File: src/rtl/br_predict_unit_pkg.sv
// Shared definitions for the branch unit: branch codes, BTB entry kinds,
// 2-bit counter states and the counter update helper.
package br_predict_unit_pkg;

    // Branch codes carried by res_cb
    localparam logic [3:0] CB_NONE = 4'd0;
    localparam logic [3:0] CB_J    = 4'd1;
    localparam logic [3:0] CB_JAL  = 4'd2;
    localparam logic [3:0] CB_JR   = 4'd3;
    localparam logic [3:0] CB_BEQ  = 4'd4;
    localparam logic [3:0] CB_BNE  = 4'd5;
    localparam logic [3:0] CB_BLEZ = 4'd6;
    localparam logic [3:0] CB_BGTZ = 4'd7;
    localparam logic [3:0] CB_BLTZ = 4'd8;
    localparam logic [3:0] CB_BGEZ = 4'd9;

    // What a BTB entry describes
    typedef enum logic [1:0] {
        KIND_COND   = 2'd0,
        KIND_UNCOND = 2'd1,
        KIND_RET    = 2'd2
    } btb_kind_t;

    // 2-bit saturating counter states
    localparam logic [1:0] CTR_SNT = 2'd0;
    localparam logic [1:0] CTR_WNT = 2'd1;
    localparam logic [1:0] CTR_WT  = 2'd2;
    localparam logic [1:0] CTR_ST  = 2'd3;

    // Saturating counter step toward the resolved direction
    function automatic logic [1:0] ctr_next(input logic [1:0] c, input logic taken);
        logic [1:0] n;
        if (taken) n = (c == CTR_ST)  ? CTR_ST  : c + 2'd1;
        else       n = (c == CTR_SNT) ? CTR_SNT : c - 2'd1;
        return n;
    endfunction

endpackage

File: src/rtl/br_predict_unit_ras.sv
// Return-address stack: circular buffer, oldest entry overwritten when full,
// pop on empty is ignored.
module br_ras #(
    parameter int unsigned DEPTH = 4
) (
    input  logic                       clk,
    input  logic                       rst_n,
    input  logic                       push,
    input  logic                       pop,
    input  logic [31:0]                push_data,
    output logic [31:0]                top,
    output logic [$clog2(DEPTH):0]     count
);
    localparam int unsigned PW = $clog2(DEPTH);
    localparam logic [PW-1:0] ONE  = PW'(1);
    localparam logic [PW:0]   FULL = (PW+1)'(DEPTH);

    logic [31:0]   stack [DEPTH];
    logic [PW-1:0] ptr;
    logic [PW-1:0] top_ptr;

    // ptr names the next free slot, so the top sits one below it
    always_comb begin
        top_ptr = ptr - ONE;
        top     = stack[top_ptr];
    end

    // Push/pop bookkeeping with saturating count
    always_ff @(posedge clk or negedge rst_n) begin
        if (!rst_n) begin
            ptr   <= '0;
            count <= '0;
            for (int unsigned i = 0; i < DEPTH; i++) stack[i] <= '0;
        end else if (push) begin
            stack[ptr] <= push_data;
            ptr        <= ptr + ONE;
            if (count != FULL) count <= count + 1'b1;
        end else if (pop && count != '0) begin
            ptr   <= top_ptr;
            count <= count - 1'b1;
        end
    end

endmodule

File: src/rtl/br_predict_unit.sv
// Branch unit: fetch-side BTB/counter/RAS predictor and execute-side resolver
// producing a registered one-cycle redirect on mispredict.
module br_predict_unit
    import br_predict_unit_pkg::*;
#(
    parameter int unsigned BTB_ENTRIES = 16,
    parameter int unsigned RAS_DEPTH   = 4,
    parameter logic [1:0]  CTR_INIT    = 2'd1
) (
    input  logic        clk,
    input  logic        rst_n,
    input  logic [31:0] fetch_pc,
    output logic        pred_taken,
    output logic [31:0] pred_target,
    input  logic        res_valid,
    input  logic [31:0] res_pc,
    input  logic [3:0]  res_cb,
    input  logic [31:0] res_rs,
    input  logic [31:0] res_rt,
    input  logic [15:0] res_offset,
    input  logic [25:0] res_index,
    input  logic        res_pred_taken,
    input  logic [31:0] res_pred_tgt,
    output logic        redirect,
    output logic [31:0] redirect_pc,
    output logic [31:0] ra
);
    localparam int unsigned IDX  = $clog2(BTB_ENTRIES);
    localparam int unsigned TAGW = 30 - IDX;
    localparam int unsigned RCW  = $clog2(RAS_DEPTH) + 1;

    logic            btb_valid [BTB_ENTRIES];
    logic [TAGW-1:0] btb_tag   [BTB_ENTRIES];
    btb_kind_t       btb_kind  [BTB_ENTRIES];
    logic [31:0]     btb_tgt   [BTB_ENTRIES];
    logic [1:0]      btb_ctr   [BTB_ENTRIES];

    logic [31:0]    ras_top;
    logic [RCW-1:0] ras_count;

    logic [IDX-1:0]  f_idx, r_idx;
    logic [TAGW-1:0] f_tag, r_tag;
    logic            f_hit, r_hit_cond;

    logic        active, is_cond, taken, mispredict;
    logic [31:0] btgt, jtgt, fall, act_tgt;

    // Fetch lookup; reads current table contents, so a same-cycle update is not visible
    always_comb begin
        f_idx       = fetch_pc[IDX+1:2];
        f_tag       = fetch_pc[31:IDX+2];
        f_hit       = btb_valid[f_idx] && (btb_tag[f_idx] == f_tag);
        pred_taken  = 1'b0;
        pred_target = fetch_pc + 32'd8;
        if (f_hit) begin
            case (btb_kind[f_idx])
                KIND_COND: if (btb_ctr[f_idx][1]) begin
                    pred_taken  = 1'b1;
                    pred_target = btb_tgt[f_idx];
                end
                KIND_UNCOND: begin
                    pred_taken  = 1'b1;
                    pred_target = btb_tgt[f_idx];
                end
                KIND_RET: if (ras_count != '0) begin
                    pred_taken  = 1'b1;
                    pred_target = ras_top;
                end
                default: ;
            endcase
        end
    end

    // Resolve: outcome, correct target and mispredict detection
    always_comb begin
        btgt    = res_pc + 32'd4 + {{14{res_offset[15]}}, res_offset, 2'b00};
        jtgt    = {res_pc[31:28], res_index, 2'b00};
        fall    = res_pc + 32'd8;
        active  = res_valid && (res_cb != CB_NONE);
        is_cond = 1'b0;
        taken   = 1'b0;
        act_tgt = fall;
        case (res_cb)
            CB_BEQ:  begin is_cond = 1'b1; taken = (res_rs == res_rt); end
            CB_BNE:  begin is_cond = 1'b1; taken = (res_rs != res_rt); end
            CB_BLEZ: begin is_cond = 1'b1; taken = ($signed(res_rs) <= 0); end
            CB_BGTZ: begin is_cond = 1'b1; taken = ($signed(res_rs) > 0); end
            CB_BLTZ: begin is_cond = 1'b1; taken = ($signed(res_rs) < 0); end
            CB_BGEZ: begin is_cond = 1'b1; taken = ($signed(res_rs) >= 0); end
            CB_J, CB_JAL: begin taken = 1'b1; act_tgt = jtgt; end
            CB_JR:   begin taken = 1'b1; act_tgt = res_rs; end
            default: ;
        endcase
        if (is_cond && taken) act_tgt = btgt;
        mispredict = (taken != res_pred_taken) || (taken && (act_tgt != res_pred_tgt));
        ra         = (res_cb == CB_JAL) ? fall : '0;
        r_idx      = res_pc[IDX+1:2];
        r_tag      = res_pc[31:IDX+2];
        r_hit_cond = btb_valid[r_idx] && (btb_tag[r_idx] == r_tag) && (btb_kind[r_idx] == KIND_COND);
    end

    // Registered redirect; dropped immediately by reset
    always_ff @(posedge clk or negedge rst_n) begin
        if (!rst_n) begin
            redirect    <= 1'b0;
            redirect_pc <= '0;
        end else begin
            redirect <= active && mispredict;
            if (active) redirect_pc <= act_tgt;
        end
    end

    // BTB and counter training from the resolved branch
    always_ff @(posedge clk or negedge rst_n) begin
        if (!rst_n) begin
            for (int unsigned i = 0; i < BTB_ENTRIES; i++) begin
                btb_valid[i] <= 1'b0;
                btb_tag[i]   <= '0;
                btb_kind[i]  <= KIND_COND;
                btb_tgt[i]   <= '0;
                btb_ctr[i]   <= CTR_INIT;
            end
        end else if (active) begin
            if (is_cond) begin
                if (r_hit_cond) begin
                    btb_ctr[r_idx] <= ctr_next(btb_ctr[r_idx], taken);
                end else if (taken) begin
                    btb_valid[r_idx] <= 1'b1;
                    btb_tag[r_idx]   <= r_tag;
                    btb_kind[r_idx]  <= KIND_COND;
                    btb_tgt[r_idx]   <= btgt;
                    btb_ctr[r_idx]   <= CTR_WT;
                end
            end else if (res_cb == CB_J || res_cb == CB_JAL) begin
                btb_valid[r_idx] <= 1'b1;
                btb_tag[r_idx]   <= r_tag;
                btb_kind[r_idx]  <= KIND_UNCOND;
                btb_tgt[r_idx]   <= jtgt;
                btb_ctr[r_idx]   <= CTR_ST;
            end else if (res_cb == CB_JR) begin
                btb_valid[r_idx] <= 1'b1;
                btb_tag[r_idx]   <= r_tag;
                btb_kind[r_idx]  <= KIND_RET;
                btb_ctr[r_idx]   <= CTR_ST;
            end
        end
    end

    br_ras #(.DEPTH(RAS_DEPTH)) u_ras (
        .clk       (clk),
        .rst_n     (rst_n),
        .push      (active && res_cb == CB_JAL),
        .pop       (active && res_cb == CB_JR),
        .push_data (fall),
        .top       (ras_top),
        .count     (ras_count)
    );

endmodule

File: config.mk
export PLATFORM = asap7
export DESIGN_NAME = br_predict_unit
export DESIGN_NICKNAME = d
export VERILOG_FILES = /design/src/rtl/br_predict_unit_pkg.sv /design/src/rtl/br_predict_unit_ras.sv /design/src/rtl/br_predict_unit.sv
export SDC_FILE = /design/constraint.sdc
export NUM_CORES = 2
export LEC_CHECK = 0
export ABC_AREA = 1
export BUFFER_PORTS_ARGS = -buffer_cell BUFx3_ASAP7_75t_R
export CORE_ASPECT_RATIO = 1.25
export CORE_MARGIN = 2.5
export CORE_UTILIZATION = 29
export CORNER = BC
export CTS_BUF_LIST = BUFx4_ASAP7_75t_R
export CTS_CLUSTER_DIAMETER = 30
export DETAILED_ROUTE_END_ITERATION = 8
export MAX_ROUTING_LAYER = M5
export PLACE_DENSITY = 0.56
export SETUP_SLACK_MARGIN = 10.0
export SYNTH_ARGS = -nofsm -noshare
export SYNTH_HDL_FRONTEND = slang
export SYNTH_SLANG_ARGS = --single-unit
export TNS_END_PERCENT = 5
File: constraint.sdc
# times in ps, capacitances in fF
create_clock -name clk -period 610 [get_ports clk]
set_input_delay 91.5 -clock clk [delete_from_list [all_inputs] [get_ports clk]]
set_output_delay 91.5 -clock clk [all_outputs]
set_load 3 [all_outputs]
# [After elaboration in Yosys (flattened, before gate mapping)]
# Index checks and enable logic that the tools add are counted.
[word_totals] inputBits=210 elab_cells=269 register_bits=1174 out_inout_bits=98
[op_classes] muxes=93 reduce_logical=29 eq_ne=23 bitwise=16 add_sub_neg=10 magnitude_cmp=10
[op_table] op="$mux W416" count=5
[op_table] op="$mux W512" count=4
[op_table] op="$bwmux W512" count=2
[op_table] op="$mux W32" count=21
[op_table] op="$bwmux W416" count=1
[op_table] op="$bmux W26 S4" count=2
[op_table] op="$mux W26" count=5
[op_table] op="$bmux W32 S4" count=1
[op_table] op="$bwmux W128" count=1
[op_table] op="$demux W32 S4" count=1
[op_table] op="$demux W26 S4" count=1
[op_table] op="$pmux W32 S3" count=1
[op_table] op="$mux W16" count=5
[op_table] op="$add A32 B4 Y32 const B" count=2
[op_table] op="$bmux W32 S2" count=1
[op_table] op="$demux W32 S2" count=1
[op_table] op="$ne A32 B32 Y1" count=2
[op_table] op="$or A16 B16 Y16" count=4
[op_table] op="$pmux W32 S2" count=1
[op_table] op="$eq A26 B26 Y1" count=2
[op_table] op="$and A16 B16 Y16" count=3
[op_table] op="$mux W2" count=17
[op_table] op="$add A32 B3 Y32 const B" count=1
[op_table] op="$add A32 B32 Y32" count=1
[op_table] op="51 further kinds" count=96

# [Logic depth before layout (Yosys ltp)]
[depth] ltp_word=13 mapped_depth=23 ltp_nobuf=20

# [Modules after synthesis]
# Synthesis repeated with hierarchy kept, for this count alone.
[hier_totals] cells_unflattened=9925 area_unflattened_um2=1279.716
[by_module_without_submodules] mod="br_predict_unit" n_inst=1 cells_each=9202 seq_area_each_um2=394.622 area_each_um2=1180.470
[by_module_without_submodules] mod="br_ras" n_inst=1 cells_each=723 seq_area_each_um2=50.418 area_each_um2=99.246

# [Worst setup path before layout]
# Ideal clock, no wire load.
[synth_path] kind="input -> output" start="input port fetch_pc[3]" end="output port pred_target[10]" stages=17 path_buffers=2 slack_ps=88.7 t_arrival_ps=429.8 required_time_ps=518.5 cell_sequence="BUFx2 -> INVx2 -> NAND2x1 -> INVx1 -> OA21x2 -> OA21x2 -> OR3x1 -> OA21x2 -> INVx1 -> NAND2x1 -> AND2x2 -> NOR2x1 -> INVx1 -> NAND3x1 -> BUFx2 -> NAND2x1 -> NAND2x1"
[synth_between] elab_chain_len=7 word_cells_on_any_way=26 cone_classes="add/sub (1); eq/ne (3); mux (19); bitwise (1); reduce/logical (2)"
[synth_rtl] element="start, declared" line="br_predict_unit.sv:12" source="input logic [31:0] fetch_pc,"
[synth_rtl] element="branches (longest 6 deep; another with $add A32 B4 Y32)"
[synth_rtl] element="$mux W32 *" line="br_predict_unit.sv:55" source="if (f_hit) begin"
[synth_rtl] element="end, declared" line="br_predict_unit.sv:14" source="output logic [31:0] pred_target,"
# Mark *: on every way between the ends. The select of a mux whose other input is x is not followed.

# [Worst setup path in the final report]
[layout_path] start="input port fetch_pc[3]" end="output port pred_target[5]"
# The elaborated chain is that of the path after synthesis.

==> metrics <==
most common cell after layout, fill and taps aside=OAI21x1; CTS tree=built; Worst EP required=519 ps; mean routed wirelength per cell=3.81 µm; Worst Setup End Kind=output port; Starting Density=29.2%; dominant cell type by area after synthesis=DFFASRHQNx1; CP most frequent cell=AO21x1; syn avg cell area=0.130 µm²; Crit Path Category=in2out; pwr dens=7380 mW/mm²; CP Launch Type=input port; Seq cells post-synth=1174; setup bufs post-CTS=0; largest net degree at the start of global routing=110; Slew headroom=1.00%; ys async rst share=100%; Vias=95839; Finish-stage setup viols=0; Slew @ Worst Pin=317 ps; post-synth top area share=37.0%; diode count=0; Placer Congestion=0.690; vias in the first global route=79414; Ys Warns=1; Worst-Skew Late Latency=114 ps; die area=0.00482 mm²; Die Ht=77.0 µm; CP Data Arrival Time=503 ps; post-synthesis sequential area ratio=37.0%; area grow syn2layout=8.85%; HP Class=in2async; grt total ovfl=0; Clk pin slew, worst setup/hold paths=13 ps; num ports=308; CP max FO=64; post-layout net count=10707; Most used DFF post-synth=DFFASRHQNx1; # clock sinks=1174; share of cells above drive strength 1=16.9%; CP max stage cell=BUFx6f; Starting DRT DRC Count=1737; reg2reg start=btb_tag[348]; # Max-Cap Violations=0; worst hold slack=20.7 ps; run status=finished, final reports clean; iteration count of the initial detailed-routing pass=7; first-pass GRT wire length=59100 µm; Routed WL=43400 µm; clock tree root buffer cell=BUFx4; Worst Skew=10.3 ps; H-tree lvl count=4; post-route ant nets=0; Reg2Reg Setup Slack=153 ps; leakage dissipation=634 nW; RSZ-0062 raised after global routing=false; core area=0.00411 mm²; filler cell count=19947; largest cells by area after synthesis=DFFASRHQNx1 37%, OAI21x1 19%, AO21x1 7.6%; Clock Path Buffers=4; Cell variety after synth=46; min Tclk post-route=595 ps; final hold vios=0; Via density=8.39; fin. max-slew vios=0; cells on worst reg2reg path=18; Setup TNS=0 ps; cell count after synthesis=9222; commonest non-fill, non-tap cells in the layout=2004 x OAI21x1, 1340 x INVx1, 1174 x DFFASRHQNx1, 1174 x TIEHIx1, 1046 x AO21x1; DRC Markers=0; Core Rows=265; Max stage delay on crit path=37 ps; RR Endpoint=btb_tgt[293]; Die W=62.6 µm; Max Fclk=1680 MHz; gr usage total=13.5%; Max VDD drop=2.50 mV; Post-DP HPWL=29900 µm; CP cell instances=BUFx3, INVx3, BUFx6f, AO21x1, AO21x1, AO21x1, AND4x1, NOR2x1, INVx1, AOI211x1, AND2x2, AND2x2, NAND2x1, NOR2x1, BUFx6f, NAND3x1, NAND2x1, BUFx3; Final Cycle Share=97.5%; Netlist Area Pre-Place=0.00120 mm²; CTS buffer count=211; Buffers on Ports=307
cell families after synthesis:
group | after synthesis | share of synthesized area, %
flops | 1174 | 37.0
simple gates | 1733 | 13.6
compound gates | 3955 | 36.0
buf+inv | 2147 | 10.6
fa+ha+maj | 3 | 0.0388
xor+xnor | 209 | 2.79
other cells | 1 | 0.00364
power breakdown:
group | internal, mW | switching, mW | leakage (nW)
Clock | 1.25 | 1.13 | 25.1
Sequential | 3.21 | 0.407 | 130
Combinational | 1.39 | 2.26 | 480
Total | 5.85 | 3.81 | 634
cells in the mapped netlist, types with 23 or more instances:
library cell and number:
NOR3x1 23, OR4x1 38, NAND3x1 97, NOR2x1 487, XNOR2x2 46, BUFx4f 37
AND2x2 168, AND3x1 148, NAND2x1 665, INVx1 1361, AOI21x1 159, XOR2x2 163
OR2x2 38, AO21x1 1046, AO22x1 247, AO32x1 109, BUFx3 116, DFFASRHQNx1 1174
OAI21x1 2004, AND4x1 34, OA21x2 304, BUFx6f 67, AO221x1 39, BUFx2 513
flip-flops by register name, summed over array words and instances (netlist names):
signal / count
redirect_pc: 32
u_ras.ptr: 2
btb_ctr: 32
u_ras.stack: 128
btb_tgt: 512
u_ras.count: 3
redirect: 1
btb_kind: 32
btb_valid: 16
btb_tag: 416
metal layers:
layer,GRT usage (%),wire [µm]
M2,23.3,15100
M3,22.7,22400
M4,2.12,4540
M5,2.01,1340
M6,-,0
M7,-,0
how the worst max path moves through the flow:
stage / slack (ps) / end / from / cells past startpoint
2_1_floorplan: 89 / pred_target[10] / fetch_pc[3] / 17
3_3_place_gp: 5 / pred_target[11] / fetch_pc[2] / 18
3_5_place_dp: 9 / pred_target[5] / fetch_pc[2] / 18
4_1_cts: 17 / pred_target[5] / fetch_pc[2] / 18
5_1_grt: 10 / pred_target[5] / fetch_pc[2] / 18
6_report: 15 / pred_target[5] / fetch_pc[3] / 18
what timing repair did:
item / 4_1_cts / 5_1_grt
hold endpoints to repair: 63 / 0
setup endpoints to repair: 3 / 21
hold buffers: 11 / 0
gates resized for setup: 1 / 7
critical path: cells and delay by family:
kind	cells	cell delay, ps
AND/OR/NAND/NOR	8	135
buffers and inverters	6	139
AO/OA/AOI/OAI	4	74
stage by stage:
| step | util (%) | total power [mW] | area (µm²) | setup WS [ps] | instances |
|---|---|---|---|---|---|
| floorplan | - | 6.59 | 1250 | 88.7 | 10395 |
| global placement | 30.9 | 7.28 | 1270 | 5.28 | 11069 |
| detailed placement | 30.9 | 7.30 | 1270 | 9.02 | 11069 |
| CTS | 31.8 | 9.64 | 1310 | 16.7 | 11418 |
| global route | 31.8 | 9.95 | 1310 | 10.1 | 11418 |
| finish | 31.8 | 9.66 | 1310 | 15.2 | 11418 |
final cells by class:
type                    instances  area, µm²  share of cell area, %
repair buffers                652       63.1                   4.82
inverters                    1383       61.6                   4.71
flip-flops and latches       1174        445                   34.0
tie cells                    1174       51.4                   3.93
clock buffers                 322       32.9                   2.51
well taps                     797       23.2                   1.78
multi-input cells            5900        630                   48.1
clock inverters                16       1.02                 0.0780
Power figures use the tool's default switching activity.
